$ cat src/rtl/div_pkg.sv
// div_pkg: shared definitions for the divider arbiter slice.
//   - state encoding of the arbiter FSM
//   - default operand width and requester count
//   - operand packing: requester i occupies bits [i*W +: W] of a packed bus
package div_pkg;

  localparam int unsigned DEFAULT_W    = 4;
  localparam int unsigned DEFAULT_NREQ = 4;

  typedef enum logic [1:0] {
    ST_IDLE  = 2'd0,
    ST_ISSUE = 2'd1,
    ST_WAIT  = 2'd2,
    ST_RESP  = 2'd3
  } state_t;

  // LSB position of requester idx's lane in a packed NREQ*width operand bus.
  function automatic int unsigned lane_lsb(input int unsigned idx, input int unsigned width);
    return idx * width;
  endfunction

endpackage

$ cat src/rtl/div_arbiter_rr_pick.sv
// rr_pick: combinational round-robin picker.
//   eligible : requesters that may be granted this cycle
//   last_gnt : index of the most recently served requester
//   grant_c  : one-hot grant (all zero when nothing is eligible)
//   index_c  : binary index of the granted requester
// The search starts at (last_gnt + 1) mod NREQ and wraps.
module rr_pick
  import div_pkg::*;
#(
  parameter int unsigned NREQ = DEFAULT_NREQ,
  parameter int unsigned IDW  = $clog2(NREQ)
) (
  input  logic [NREQ-1:0] eligible,
  input  logic [IDW-1:0]  last_gnt,
  output logic [NREQ-1:0] grant_c,
  output logic [IDW-1:0]  index_c
);

  logic [IDW-1:0] pos;
  logic           found;

  // First eligible requester after last_gnt, in wrap-around order.
  always_comb begin
    grant_c = '0;
    index_c = '0;
    found   = 1'b0;
    pos     = '0;
    for (int unsigned k = 1; k <= NREQ; k++) begin
      pos = IDW'((32'(last_gnt) + k) % NREQ);
      if (!found && eligible[pos]) begin
        found        = 1'b1;
        grant_c[pos] = 1'b1;
        index_c      = pos;
      end
    end
  end

endmodule

$ cat src/rtl/div_arbiter.sv
// div_arbiter: shares one integer divider among NREQ requesters.
// A pending request is picked round-robin, its operands are latched, the
// divider is started with a one-cycle div_go, and on div_done the result is
// returned to the winner with a one-cycle one-hot rsp_valid pulse.
//
// Ports:
//   clk, rst                    clock, asynchronous active-low reset
//   req, req_dividend,
//   req_divisor, req_n          per-requester request level and packed operands
//   rsp_valid                   one-hot response pulse
//   rsp_quotient/remainder/error shared response data, valid with rsp_valid
//   busy, cur_id                arbiter status and requester being served
//   div_go, div_dividend,
//   div_divisor, div_n          registered command to the divider
//   div_done, div_quotient,
//   div_remainder, div_error    divider result
//
// Build option: DIV_ARB_ZERO_BYPASS_EN answers zero-divisor requests directly
// (error set, zero quotient/remainder) without starting the divider.
module div_arbiter
  import div_pkg::*;
#(
  parameter int unsigned NREQ = DEFAULT_NREQ,
  parameter int unsigned W    = DEFAULT_W,
  parameter int unsigned IDW  = $clog2(NREQ)
) (
  input  logic              clk,
  input  logic              rst,
  input  logic [NREQ-1:0]   req,
  input  logic [NREQ*W-1:0] req_dividend,
  input  logic [NREQ*W-1:0] req_divisor,
  input  logic [NREQ-1:0]   req_n,
  output logic [NREQ-1:0]   rsp_valid,
  output logic [W-1:0]      rsp_quotient,
  output logic [W-1:0]      rsp_remainder,
  output logic              rsp_error,
  output logic              busy,
  output logic [IDW-1:0]    cur_id,
  output logic              div_go,
  output logic [W-1:0]      div_dividend,
  output logic [W-1:0]      div_divisor,
  output logic              div_n,
  input  logic              div_done,
  input  logic [W-1:0]      div_quotient,
  input  logic [W-1:0]      div_remainder,
  input  logic              div_error
);

  localparam logic [IDW-1:0] LAST_GNT_RST = IDW'(NREQ - 1);

  state_t          state;
  logic [IDW-1:0]  last_gnt;
  logic [NREQ-1:0] mask;
  logic [NREQ-1:0] gnt_oh;

  logic [NREQ-1:0] eligible_c;
  logic [NREQ-1:0] pick_grant_c;
  logic [IDW-1:0]  pick_idx_c;
  logic [W-1:0]    dvd_lane [NREQ];
  logic [W-1:0]    dvs_lane [NREQ];
  logic [W-1:0]    pick_dvd_c;
  logic [W-1:0]    pick_dvs_c;
  logic            pick_n_c;

  // Unpack the per-requester operand lanes.
  for (genvar i = 0; i < NREQ; i++) begin : g_lane
    assign dvd_lane[i] = req_dividend[lane_lsb(i, W) +: W];
    assign dvs_lane[i] = req_divisor[lane_lsb(i, W) +: W];
  end

  // The requester just served is hidden for one IDLE cycle while its req is
  // still high from the handshake.
  assign eligible_c = req & ~mask;

  rr_pick #(
    .NREQ (NREQ),
    .IDW  (IDW)
  ) u_pick (
    .eligible (eligible_c),
    .last_gnt (last_gnt),
    .grant_c  (pick_grant_c),
    .index_c  (pick_idx_c)
  );

  assign pick_dvd_c = dvd_lane[pick_idx_c];
  assign pick_dvs_c = dvs_lane[pick_idx_c];
  assign pick_n_c   = req_n[pick_idx_c];

  // Arbiter FSM; every output is a register.
  always_ff @(posedge clk or negedge rst) begin
    if (!rst) begin
      state         <= ST_IDLE;
      busy          <= 1'b0;
      cur_id        <= '0;
      gnt_oh        <= '0;
      last_gnt      <= LAST_GNT_RST;
      mask          <= '0;
      div_go        <= 1'b0;
      div_dividend  <= '0;
      div_divisor   <= '0;
      div_n         <= 1'b0;
      rsp_valid     <= '0;
      rsp_quotient  <= '0;
      rsp_remainder <= '0;
      rsp_error     <= 1'b0;
    end else begin
      div_go    <= 1'b0;
      rsp_valid <= '0;
      case (state)
        ST_IDLE: begin
          mask <= '0;
          if (|eligible_c) begin
            cur_id       <= pick_idx_c;
            gnt_oh       <= pick_grant_c;
            div_dividend <= pick_dvd_c;
            div_divisor  <= pick_dvs_c;
            div_n        <= pick_n_c;
            busy         <= 1'b1;
`ifdef DIV_ARB_ZERO_BYPASS_EN
            if (pick_dvs_c == '0) begin
              state         <= ST_RESP;
              rsp_valid     <= pick_grant_c;
              rsp_quotient  <= '0;
              rsp_remainder <= '0;
              rsp_error     <= 1'b1;
            end else begin
              state  <= ST_ISSUE;
              div_go <= 1'b1;
            end
`else
            state  <= ST_ISSUE;
            div_go <= 1'b1;
`endif
          end
        end
        ST_ISSUE: begin
          state <= ST_WAIT;
        end
        ST_WAIT: begin
          if (div_done) begin
            rsp_quotient  <= div_quotient;
            rsp_remainder <= div_remainder;
            rsp_error     <= div_error;
            rsp_valid     <= gnt_oh;
            state         <= ST_RESP;
          end
        end
        ST_RESP: begin
          last_gnt <= cur_id;
          mask     <= gnt_oh;
          busy     <= 1'b0;
          state    <= ST_IDLE;
        end
        default: begin
          busy  <= 1'b0;
          state <= ST_IDLE;
        end
      endcase
    end
  end

endmodule

$ cat config.mk
export PLATFORM = asap7
export DESIGN_NAME = div_arbiter
export DESIGN_NICKNAME = d
export VERILOG_FILES = /design/src/rtl/div_pkg.sv /design/src/rtl/div_arbiter_rr_pick.sv /design/src/rtl/div_arbiter.sv
export SDC_FILE = /design/constraint.sdc
export NUM_CORES = 1
export LEC_CHECK = 0
export BUFFER_PORTS_ARGS = -buffer_cell BUFx2_ASAP7_75t_R
export CAP_MARGIN = 20
export CELL_PAD_IN_SITES_DETAIL_PLACEMENT = 1
export CELL_PAD_IN_SITES_GLOBAL_PLACEMENT = 1
export CORE_ASPECT_RATIO = 0.75
export CORE_MARGIN = 1
export CORE_UTILIZATION = 41
export CORNER = BC
export CTS_BUF_LIST = BUFx4_ASAP7_75t_R BUFx8_ASAP7_75t_R BUFx16f_ASAP7_75t_R
export DETAILED_ROUTE_END_ITERATION = 6
export PLACE_DENSITY_LB_ADDON = 0.25
export SLEW_MARGIN = 0
export SYNTH_ARGS = -nofsm -noshare
export SYNTH_HDL_FRONTEND = slang
export SYNTH_SLANG_ARGS = --single-unit
export TNS_END_PERCENT = 20
$ cat constraint.sdc
# times in ps, capacitances in fF
create_clock -name clk -period 240 [get_ports clk]
set_input_delay 12 -clock clk [delete_from_list [all_inputs] [get_ports clk]]
set_output_delay 12 -clock clk [all_outputs]
set_load 0.5 [all_outputs]
==> Word level (Yosys, flattened, before mapping) <==
Index checks and enable logic that the tools add are counted.
{ "word_totals": {"register_bits": 38, "in_bits": 52, "out_inout_bits": 26, "word_cells": 101} }
{ "op_classes": {"n_reduce_logical": 17, "bitwise_logic": 6, "n_lt_le_gt_ge": 10, "muxes": 45, "add_sub_neg": 4, "n_eq_ne": 5} }
{ "ops": {"columns": ["cell", "count"], "rows": [
  ["two-way mux 4 bit", 10],
  ["binary-select mux 4 bit (select 2 bit)", 2],
  ["less-than comparator 2 x 3 -> 1 bit (second input constant)", 5],
  ["two-way mux 1 bit", 15],
  ["two-way mux 2 bit", 6],
  ["bitwise OR 4 bit", 3],
  ["binary-select mux 1 bit (select 2 bit)", 5],
  ["demux 1 bit (select 2 bit)", 4],
  [">= comparator 2 x 1 -> 1 bit (second input constant)", 4],
  ["one-hot mux 2 bit (4 select lines)", 1],
  ["one-hot mux 4 bit (2 select lines)", 1],
  ["AND reduction 2 bit", 4],
  ["logical AND 1 bit", 7],
  ["adder 2 x 1 -> 2 bit (second input constant)", 2],
  ["adder 2 bit (second input constant)", 2],
  ["AND 4 bit", 1],
  ["equality test 2 bit (second input constant)", 2],
  ["inequality test 2 bit (second input constant)", 2],
  ["inverter 4 bit", 1],
  ["OR reduction 4 bit", 1],
  [">= comparator 3 bit (second input constant)", 1],
  ["zero test 1 bit", 3],
  ["inverter 2 -> 3 bit", 1],
  ["equality test 2 x 1 -> 1 bit (second input constant)", 1],
  ["3 further kinds", 3]
]} }

==> Depth between registers and ports, before layout <==
Gate-level depths: netlist of run 1.
{ "depth": {"word_depth": 18, "ltp_mapped": 8} }

==> Cells and area by module <==
Synthesis of run 1 repeated with hierarchy kept, for this count alone.
{ "unflattened": {"cells_unflattened": 243, "area_unflattened_um2": 32.484} }
{ "by_module_without_submodules": {"columns": ["module", "cells_per_inst", "area_each_um2", "seq_area_each_um2", "n_inst"], "rows": [
  ["div_arbiter", 210, 29.204, 14.405, 1],
  ["rr_pick", 33, 3.280, 0.000, 1]
]} }

==> Worst setup path before layout of run 1 <==
OpenSTA, ideal clock, no wires.
{ "synth_path": {"kind": "register -> register", "start": "register mask[2]", "end": "register div_dividend[0]", "synth_period_minus_slack_ps": 217.8, "n_path_buf": 1, "slack_ps": 22.2, "stages_incl_launch_ff": 8, "arrival_ps": 211.8, "path_cell_list": "DFFASRHQNx1 -> AND2x4 -> OAI22x1 -> AOI211x1 -> BUFx6f -> AND2x4 -> OR3x1 -> OA211x2"} }
{ "synth_via": {"elab_chain_len": 18} }
{ "synth_rtl": {"columns": ["item", "line", "text"], "rows": [
  ["start: declaration", "div_arbiter.sv:53", "logic [NREQ-1:0] mask;"],
  ["start signal: assignment", "div_arbiter.sv:150", "mask <= gnt_oh;"],
  ["inverter 4 bit (*)", "div_arbiter.sv:73", "assign eligible_c = req & ~mask;"],
  ["AND 4 bit (*)", "div_arbiter.sv:73", null],
  ["binary-select mux 1 bit (select 2 bit)", "div_arbiter_rr_pick.sv:30", "if (!found && eligible[pos]) begin"],
  ["two-way mux 1 bit (implied by the code)", "div_arbiter_rr_pick.sv:30", null],
  ["two-way mux 1 bit", "div_arbiter_rr_pick.sv:30", null],
  ["zero test 1 bit", "div_arbiter_rr_pick.sv:30", null],
  ["logical AND 1 bit", "div_arbiter_rr_pick.sv:30", null],
  ["two-way mux 1 bit", "div_arbiter_rr_pick.sv:30", null],
  ["zero test 1 bit", "div_arbiter_rr_pick.sv:30", null],
  ["logical AND 1 bit", "div_arbiter_rr_pick.sv:30", null],
  ["two-way mux 1 bit", "div_arbiter_rr_pick.sv:30", null],
  ["zero test 1 bit", "div_arbiter_rr_pick.sv:30", null],
  ["logical AND 1 bit", "div_arbiter_rr_pick.sv:30", null],
  ["two-way mux 2 bit", "div_arbiter_rr_pick.sv:30", null],
  ["inverter 2 -> 3 bit (implied by the code)", "div_arbiter.sv:85", "assign pick_dvd_c = dvd_lane[pick_idx_c];"],
  ["binary-select mux 4 bit (select 2 bit)", "div_arbiter.sv:85", null],
  ["two-way mux 4 bit (implied by the code) (2 in a row)", "div_arbiter.sv:85", null],
  ["end signal: assignment", "div_arbiter.sv:115", "div_dividend <= pick_dvd_c;"],
  ["end: declaration", "div_arbiter.sv:40", "output logic [W-1:0] div_dividend,"]
]} }
Every way passes the cells marked *; elsewhere a longest branch is shown, timed or not. The select of a mux whose other input is x is not followed.
A chain may end at the register's enable or synchronous reset.

==> Worst setup path after layout of run 1 <==
{ "layout_path": {"start": "register last_gnt[1]", "end": "register div_dividend[1]"} }
{ "layout_via": {"elab_chain_len": 17} }
{ "layout_rtl": {"columns": ["item", "line", "text"], "rows": [
  ["start: declaration", "div_arbiter.sv:52", "logic [IDW-1:0] last_gnt;"],
  ["start signal: assignment", "div_arbiter.sv:149", "last_gnt <= cur_id;"],
  ["adder 2 x 1 -> 2 bit", "div_arbiter_rr_pick.sv:29", "pos = IDW'((32'(last_gnt) + k) % NREQ);"],
  ["binary-select mux 1 bit (select 2 bit)", "div_arbiter_rr_pick.sv:30", null],
  ["two-way mux 1 bit (implied by the code)", "div_arbiter_rr_pick.sv:30", null],
  ["two-way mux 1 bit", "div_arbiter_rr_pick.sv:30", null],
  ["zero test 1 bit", "div_arbiter_rr_pick.sv:30", null],
  ["logical AND 1 bit", "div_arbiter_rr_pick.sv:30", null],
  ["two-way mux 1 bit", "div_arbiter_rr_pick.sv:30", null],
  ["zero test 1 bit", "div_arbiter_rr_pick.sv:30", null],
  ["logical AND 1 bit", "div_arbiter_rr_pick.sv:30", null],
  ["two-way mux 1 bit", "div_arbiter_rr_pick.sv:30", null],
  ["zero test 1 bit", "div_arbiter_rr_pick.sv:30", null],
  ["logical AND 1 bit", "div_arbiter_rr_pick.sv:30", null],
  ["two-way mux 2 bit (*)", "div_arbiter_rr_pick.sv:30", null],
  ["inverter 2 -> 3 bit (implied by the code) (*)", "div_arbiter.sv:85", null],
  ["binary-select mux 4 bit (select 2 bit) (*)", "div_arbiter.sv:85", null],
  ["two-way mux 4 bit (implied by the code) (*) (2 in a row)", "div_arbiter.sv:85", null]
]} }
Marked as above.

==> metrics, run 1 <==
status finished clean; Reg power frac 0.317; Avg Inst Size Synth 0.138 µm²; Max-slew headroom 0.597; Gate power share 0.581; routed vias/inst 6.16; synthesized area 32.7 µm²; Max FO, Critical Path 19; setup_tns 0 ps; NetSw 542 µW; CP max stage delay 61 ps; Final nets 419; max-slew violations 0; P_int 920 µW; Worst-Skew Late Latency 41 ps; Ant. Diodes 0; most area-consuming cells after synthesis DFFASRHQNx1, AND2x2, OR3x1, AND2x4, INVx1; Post-CTS Setup Bufs 0; slowest CP cell DFFASRHQNx1; PwrDens 34000 nW/µm²; register bit total from synthesis 38; Clock power frac 0.102; Initial DRT Pass Iterations 3; Max Fclk 4.28 GHz; Clock Sinks 38; Clock Tree Buf Depth 2; Least-Margin Pin Slew 129 ps; top cell type's share of synthesized area 0.440; final cell count without fillers 423; core area 77.6 µm²; GP Congestion 0.543; unrepaired setup endpoints after global routing no; post-DP HPWL 588 µm; Pleak 0.0228 µW; largest area contributor in the netlist DFFASRHQNx1; Synth Warn # 1; gr usage total 0.0778; total CTS buffers 5; CP bufs+invs 2; Worst VDD drop 8.21 mV; Final setup viols 0; die height 9.74 µm; Die W 12.3 µm; CTS tree built; Post-Route WL 749 µm; Reg clk slew, reported paths 17 ps; DRC viols 0; Cell variety after synth 30; CP top delay family buffers and inverters; first-pass GRT wire length 1.20 mm; post-synthesis sequential area ratio 0.440; Min-Delay Path Class input port to asynchronous set/reset pin; Initial Util 0.422; Final period util 0.973; post_cts resized 0; most frequent cell after synthesis AND2x2; vias in the first global route 2592; synth cell count leaders AND2x2, DFFASRHQNx1, INVx1; Die Area 120 µm²; IO Pins 78; WL per Instance 1.77 µm; CP endpoint kind flop; Setup Crit Path Kind flop to flop; Setup crit start kind flop; Placement Rows 28; crit path DAT 271 ps; switch share 0.371; PortBufs 77; Main synth FF type DFFASRHQNx1; Final Skew 2.29 ps; CP cell instances INVx1, AO31x2, AOI211x1, BUFx3, AND2x2, OR3x1, OA211x2; Mapped Cells 237; required time of the critical path 278 ps; clock root buffer BUFx4; fraction of final layout cells sized beyond drive strength 1 0.507; H-tree depth 2; largest net degree at the start of global routing 39; Routed Antenna Nets 0; Starting DRT DRC Count 37; remaining global-route overflow 0; post-synthesis async set-or-reset flop share 1.00; fin crit period 234 ps; via count 2607; area grow syn2layout 31.5%; placed instance count 406; Fin. Hold Viols 0; maxcap violations 0; total power 1460 µW
==> layout by cell type (no fill, tap or decap) <==
cell / netlist / routed
OA21x2: 9 / 9
BUFx6f: 2 / 1
AOI211x1: 1 / 1
OR3x1: 21 / 21
AND4x1: 1 / 1
AND2x2: 40 / 40
BUFx8: 0 / 1
OAI22x1: 4 / 4
OR5x1: 3 / 3
AO21x1: 14 / 14
AO211x2: 1 / 1
BUFx4: 0 / 5
BUFx2: 7 / 87
OAI21x1: 3 / 3
XNOR2x2: 1 / 1
BUFx3: 0 / 7
AND3x1: 6 / 6
AOI21x1: 3 / 3
OA31x2: 1 / 1
NAND2x2: 2 / 2
INVx2: 1 / 1
NAND2x1: 11 / 11
OR4x2: 1 / 1
INVx3: 0 / 1
AND2x4: 10 / 10
OR3x4: 1 / 1
NOR2x1: 5 / 5
AO31x2: 1 / 1
TIEHIx1: 1 / 38
INVx1: 33 / 33
OA211x2: 12 / 12
OA22x2: 1 / 1
DFFASRHQNx1: 38 / 38
OR2x2: 3 / 3
==> registers in the layout, indices dropped and copies added, names as in the netlist <==
signal	flops
busy	1
cur_id	2
div_dividend	4
div_divisor	4
div_go	1
div_n	1
gnt_oh	4
last_gnt	2
mask	4
rsp_error	1
rsp_quotient	4
rsp_remainder	4
rsp_valid	4
state	2
==> logic make-up (layout without fill, tap and decap cells) <==
group / count (synthesis) / in the layout / synth area share
AO/OA/AOI/OAI: 50 / 50 / 0.178
other: 1 / 38 / 0.00134
XOR/XNOR: 1 / 1 / 0.00490
buffers and inverters: 43 / 136 / 0.0704
flip-flops: 38 / 38 / 0.440
AND/OR/NAND/NOR: 104 / 104 / 0.305
==> worst reg2reg max path: stages (launching register included) <==
cell and delay (ps):
DFFASRHQNx1 61, INVx1 33, AO31x2 23, AOI211x1 9, BUFx3 30, AND2x2 27
OR3x1 21, OA211x2 28
==> layer usage <==
layer  vias up  wire length, µm  global-route usage
M1         999                -                   -
M7           -                0                   0
M2        1383              286               0.173
M5           4               55              0.0396
M4          66               64              0.0235
M6           0                0                   0
M3         155              342               0.147
==> metrics by stage <==
stage,utilization,cell area (µm²),hold slack (ps),setup slack (ps)
after global routing,0.555,43.0,2.04,1.35
after detailed placement,0.536,41.5,38.5,10.8
final,0.555,43.0,0.938,6.37
after floorplan,-,34.3,-13.8,22.2
after CTS,0.555,43.0,0.952,8.66
after global placement,0.536,41.5,38.2,17.5
==> layout make-up <==
class                           instances  area [µm²]
Clock buffer                            6       0.685
Clock inverter                          1      0.0729
Fill cell                             591        34.5
Inverter                               34        1.50
Multi-Input combinational cell        155        16.0
Sequential cell                        38        14.4
Tap cell                               56        1.63
Tie cell                               38        1.66
Timing Repair Buffer                   95        7.10
==> timing repair <==
item	4_1_cts	5_1_grt
hold buffers	10	0
hold endpoints to repair	45	0
endpoints found under the setup margin	0	0
==> power groups by stage <==
stage | clock network, µW | registers [µW] | logic, µW
final | 149 | 464 | 849
after floorplan | 0 | 456 | 680
after global routing | 158 | 471 | 891
after detailed placement | 0 | 471 | 849
after global placement | 0 | 469 | 838
after CTS | 152 | 465 | 855
==> worst paths after layout <==
path / startpoint / endpoint / slack, ps / depth (start not counted)
setup / recovery: last_gnt[1] / div_dividend[1] / 6 / 7
hold / removal: rst / mask[0] / 0.9 / 2
setup reg to reg: last_gnt[1] / div_dividend[1] / 6 / 7
hold reg to reg: gnt_oh[2] / mask[2] / 44 / 1
max in group asynchronous: rst / last_gnt[0] / 191 / 2
min in group clk: div_done / state[0] / 1 / 4
Note: power is estimated with default switching activity, not from simulation.
==> inputs of run 2 (changes only) <==
--- a/config.mk
+++ b/config.mk
@@ -16,6 +16,7 @@
 export CTS_BUF_LIST = BUFx4_ASAP7_75t_R BUFx8_ASAP7_75t_R BUFx16f_ASAP7_75t_R
 export DETAILED_ROUTE_END_ITERATION = 6
 export PLACE_DENSITY_LB_ADDON = 0.25
+export SETUP_SLACK_MARGIN = 50.0
 export SLEW_MARGIN = 0
 export SYNTH_ARGS = -nofsm -noshare
 export SYNTH_HDL_FRONTEND = slang
==> run 2 against run 1 <==
  * Global-route usage shrank 0.067 points
  * Non-clock buffer count grew 5
  * Core utilization grew 0.73 points
  * Total power grew 1.2%
  * Critical path type unchanged
  * Die area is the same
==> metrics, run 2 (synthesis results as in run 1) <==
status finished clean; Routed Antenna Nets 0 (unchanged); post-DP HPWL 578 µm (-1.7%); H-tree depth 2 (unchanged); CP max stage delay 53 ps (-8 ps); R2R depth 7 (unchanged); via count 2604 (-0.12%); Worst-Skew Late Latency 43 ps (about the same); crit path DAT 251 ps (-20 ps); DRC viols 0 (unchanged); Final WS setup 27.7 ps (+21.3 ps); Setup Crit Path Kind flop to flop; GP Congestion 0.556 (+2.3%); core area 77.6 µm² (unchanged); Final nets 424 (+1.2%); CP cell instances AND4x1, AO31x2, AOI211x1, BUFx6f, AND2x2, OR3x1, OA211x2; Final Skew 2.82 ps (+0.528 ps); remaining global-route overflow 0 (unchanged); setup_tns 0 ps (unchanged); Reg clk slew, reported paths 18 ps (about the same); commonest non-fill, non-tap cell in the layout BUFx2; CTS tree built; Pleak 0.0234 µW (+2.5%); reg2reg end div_dividend[3]; total CTS buffers 5 (unchanged); max-slew violations 0 (unchanged); P_int 929 µW (+1.0%); Max FO, Critical Path 19 (unchanged); Starting DRT DRC Count 69 (+86%); worst reg2reg path startpoint mask[1]; WL M2 291 µm (+1.7%); IO Pins 78 (unchanged); WL per Instance 1.72 µm (-2.6%); NetSw 550 µW (+1.5%); Placement Rows 28 (unchanged); Fin. Hold Viols 0 (unchanged); Least-Margin Pin Slew 128 ps (-1.17 ps); Post-Route WL 740 µm (-1.2%); Max Fclk 4.71 GHz (+10%); Ant. Diodes 0 (unchanged); Initial DRT Pass Iterations 3 (unchanged); Gate power share 0.576 (-0.005); first-pass GRT wire length 1.19 mm (-0.83%); R2R Setup Slk 28 ps (+21 ps); most frequent cells in the layout BUFx2, AND2x2, DFFASRHQNx1, TIEHIx1, INVx1; routed vias/inst 6.07 (-1.5%); Clock Tree Buf Depth 2 (unchanged); Setup crit start kind flop; Clock power frac 0.106 (+0.004); fraction of final layout cells sized beyond drive strength 1 0.517 (+0.0106); unrepaired setup endpoints after global routing yes; Worst VDD drop 9.20 mV (+12%); slowest CP cell DFFASRHQNx1; fin crit period 212 ps (-21.3 ps); Final Cell Area 43.6 µm² (+1.3%); CP bufs+invs 1 (-1); die height 9.74 µm (unchanged); vias in the first global route 2602 (+0.39%); Max-slew headroom 0.601 (+0.00366); CP top delay family simple AND/OR/NAND/NOR gates; gr usage total 0.0771 (-0.000667); Min-Delay Path Class input port to asynchronous set/reset pin; Reg power frac 0.319 (+0.002); area grow syn2layout 33.2%; Placed Area 41.3 µm² (-0.56%); switch share 0.372 (+0.00108); required time of the critical path 279 ps (about the same); CP endpoint kind flop; Final period util 0.885 (-0.0889); Final setup viols 0 (unchanged); fill count 614 (+3.9%); Initial Util 0.422 (unchanged); clock root buffer BUFx4; worst hold margin 1.87 ps (+0.937 ps); Die W 12.3 µm (unchanged); Worst Setup Slack post-DPL 21.7 ps (+10.9 ps); maxcap violations 0 (unchanged); Clock Sinks 38 (unchanged); PortBufs 77 (unchanged); DR WL M4 63 µm (-1.6%); M3 WL 329 µm (-3.8%); largest net degree at the start of global routing 39 (unchanged); PwrDens 33900 nW/µm² (-0.11%); Die Area 120 µm² (unchanged)
## run 2: cell count changes in the layout (fill, tap and decap cells not counted), sizes merged
cell	previous run	this run
INV	35	36
BUF	101	106
## run 2: how the worst max path moves through the flow
stage | slack, ps | end | startpoint | cells after the start
4_1_cts | 32 | div_dividend[3] | mask[1] | 7
3_5_place_dp | 22 | div_dividend[3] | mask[1] | 7
5_1_grt | 25 | div_dividend[3] | mask[1] | 7
6_report | 28 | div_dividend[3] | mask[1] | 7
3_3_place_gp | 26 | div_dividend[2] | mask[1] | 7
2_1_floorplan | 26 | div_dividend[0] | mask[2] | 7
## run 2: repair_timing
item                       4_1_cts  5_1_grt
hold endpoints to repair        45        0
setup buffers                    3        4
setup endpoints to repair       11       13
pin swaps                        1        1
hold buffers                    10        0
gates resized for setup          4        0
## run 2: power by group through the flow
stage	Clock (µW)	Sequential [µW]	Combinational, µW
after detailed placement	0	480	824
after CTS	159	472	849
after floorplan	0	456	680
after global routing	167	479	894
final	156	471	852
after global placement	0	479	818
## run 2: final cells by class
cell class,instances,area (µm²),share of cell area
Clock buffer,6,0.685,0.0157
Clock inverter,2,0.146,0.00334
Tie cell,38,1.66,0.0381
Sequential cell,38,14.4,0.330
Tap cell,56,1.63,0.0375
Timing Repair Buffer,100,7.54,0.173
Inverter,34,1.50,0.0344
Multi-Input combinational cell,155,16.0,0.368
## run 2: per-stage QoR
stage | cells | power, µW | util
after floorplan | 274 | 1140 | -
after global placement | 404 | 1300 | 0.533
after detailed placement | 404 | 1300 | 0.533
after CTS | 425 | 1480 | 0.558
after global routing | 429 | 1540 | 0.562
final | 429 | 1480 | 0.562
## run 2: layer usage
metal | global-route usage | share of wire | up-vias
M7 | 0 | 0 | -
M6 | 0 | 0 | 0
M5 | 0.0410 | 0.076 | 0
M4 | 0.0232 | 0.085 | 69
M3 | 0.137 | 0.44 | 142
M2 | 0.180 | 0.39 | 1383
M1 | - | - | 1010
==> inputs of run 3 (changes only) <==
--- a/config.mk
+++ b/config.mk
@@ -16,6 +16,7 @@
 export CTS_BUF_LIST = BUFx4_ASAP7_75t_R BUFx8_ASAP7_75t_R BUFx16f_ASAP7_75t_R
 export DETAILED_ROUTE_END_ITERATION = 6
 export PLACE_DENSITY_LB_ADDON = 0.25
+export REMOVE_ABC_BUFFERS = 1
 export SETUP_SLACK_MARGIN = 50.0
 export SLEW_MARGIN = 0
 export SYNTH_ARGS = -nofsm -noshare
==> run 3 against run 2 <==
  * Largest cell class unchanged
  * The flow now finishes with violations (negative hold slack)
  * Non-clock buffer count is 9 higher
  * Clock power is 17% lower
  * Critical endpoint is now div_dividend[1]
  * Core utilization is 1.0 points higher
==> metrics, run 3 (synthesis results as in run 1) <==
status complete, but fails checks; failing checks negative hold slack; max-slew violations 0 (unchanged); most frequent cells in the layout BUFx2, AND2x2, DFFASRHQNx1, TIEHIx1, INVx1; Routed Antenna Nets 0 (unchanged); required time of the critical path 277 ps (-2 ps); Ant. Diodes 0 (unchanged); maxcap violations 0 (unchanged); area grow syn2layout 35.6%; P_int 952 µW (+2.5%); Final setup viols 0 (unchanged); core area 77.6 µm² (unchanged); post-DP HPWL 603 µm (+4.3%); Clock Tree Buf Depth 2 (unchanged); Final Skew 2.53 ps (-0.290 ps); Placement Rows 28 (unchanged); Die Area 120 µm² (unchanged); Fin. Hold Viols 2 (+2); Gate power share 0.609 (+0.033); worst hold margin -1.53 ps (-3.41 ps); Reg clk slew, reported paths 17 ps (about the same); Final nets 434 (+2.4%); switch share 0.373 (+0.00144); clock root buffer BUFx4; Clock power frac 0.086 (-0.020); total power 1520 µW (+2.7%); DRC viols 0 (unchanged); CP bufs+invs 1 (unchanged); Setup Crit Path Kind flop to flop; Worst VDD drop 9.36 mV (+1.7%); Least-Margin Pin Slew 134 ps (+5.75 ps); Clock Sinks 38 (unchanged); unrepaired setup endpoints after global routing yes; vias in the first global route 2698 (+3.7%); DR WL M4 84 µm (+33%); Register Area 14.4 µm² (unchanged); H-tree depth 2 (unchanged); Max-slew headroom 0.583 (-0.0180); total CTS buffers 5 (unchanged); Initial DRT Pass Iterations 4 (+1); CP top delay family simple AND/OR/NAND/NOR gates; Setup crit start kind flop; WL M2 291 µm (unchanged); area of the multi-input gates 16.2 µm² (+1.1%); Min-Delay Path Class input port to asynchronous set/reset pin; Max Fclk 4.76 GHz (+1.1%); M3 WL 367 µm (+12%); fin crit period 210 ps (-2.38 ps); crit path DAT 247 ps (-4 ps); Post-Route WL 800 µm (+8.1%); Reg power frac 0.305 (-0.014); die height 9.74 µm (unchanged); slowest CP cell DFFASRHQNx1; Worst Setup Slack post-DPL 15.5 ps (-6.23 ps); Worst-Skew Late Latency 42 ps (about the same); fill count 614 (unchanged); Starting DRT DRC Count 61 (-12%); gr usage total 0.0843 (+0.00716); Final WS setup 30.1 ps (+2.38 ps); routed vias/inst 6.23 (+2.6%); NetSw 567 µW (+3.1%); CTS tree built; CP endpoint kind flop; fraction of final layout cells sized beyond drive strength 1 0.526 (+0.00875); largest net degree at the start of global routing 39 (unchanged); PortBufs 77 (unchanged); Die W 12.3 µm (unchanged); Initial Util 0.422 (unchanged); first-pass GRT wire length 1.29 mm (+8.3%); Pleak 0.0242 µW (+3.5%); CP max stage delay 51 ps (-2 ps); commonest non-fill, non-tap cell in the layout BUFx2; WL per Instance 1.83 µm (+5.9%); Top Metal Used M5; CP cell instances AND2x2, AND3x1, AOI211x1, BUFx6f, AND2x2, OR3x1, OA211x2; Max FO, Critical Path 19 (unchanged); IO Pins 78 (unchanged); remaining global-route overflow 0 (unchanged); PwrDens 34200 nW/µm² (+0.91%); most frequent cell on the critical path AND2x2; via count 2727 (+4.7%); Final period util 0.875 (-0.00993); GP Congestion 0.576 (+3.6%)
[run 3: through the flow]
step	util	cells	hold slack (ps)	area [µm²]	TNS, ps
2_1_floorplan	-	265	-13.8	33.5	-226
3_3_place_gp	0.535	406	38.2	41.5	0
3_5_place_dp	0.535	406	37.8	41.5	0
4_1_cts	0.571	437	2.55	44.3	0
5_1_grt	0.572	438	2.62	44.4	0
6_report	0.572	438	-1.53	44.4	0
[run 3: worst paths after layout]
kind	startpoint	endpoint	slack (ps)	cells past startpoint
worst max-delay path	mask[3]	div_dividend[1]	30	7
worst max register to register	mask[3]	div_dividend[1]	30	7
worst min-delay path	rst	rsp_valid[2]	-2	2
max in group asynchronous	rst	last_gnt[0]	188	2
min in group clk	req[3]	gnt_oh[3]	3	4
worst min register to register	gnt_oh[0]	gnt_oh[0]	45	1
[run 3: repair_timing]
action | 4_1_cts | 5_1_grt
hold buffers | 10 | 0
pin swaps | 4 | 0
setup buffers | 13 | 1
setup endpoints to repair | 13 | 12
endpoints found under the hold margin | 45 | 0
resized for setup | 6 | 0
gates cloned | 1 | 0
[run 3: cell type report]
class                           count  area share
Multi-Input combinational cell    156       0.365
Inverter                           34      0.0342
Tie cell                           38      0.0375
Sequential cell                    38       0.325
Tap cell                           56      0.0368
Clock buffer                        5      0.0115
Clock inverter                      2     0.00263
Timing Repair Buffer              109       0.188
[run 3: metal layers]
metal | global-route usage | vias to the layer above
M7 | 0 | -
M4 | 0.0296 | 69
M3 | 0.159 | 187
M6 | 0 | 0
M5 | 0.0403 | 0
M2 | 0.185 | 1441
M1 | - | 1030
[run 3: power groups by stage]
stage	registers (µW)	clock network, µW	logic (µW)
6_report	463	130	926
5_1_grt	470	139	972
4_1_cts	464	133	926
3_5_place_dp	478	0	840
3_3_place_gp	475	0	830
2_1_floorplan	482	0	621
[run 3: worst register-to-register path, stage by stage (launching register included)]
cell,delay (ps)
DFFASRHQNx1,51
AND2x2,25
AND3x1,25
AOI211x1,11
BUFx6f,22
AND2x2,25
OR3x1,19
OA211x2,26
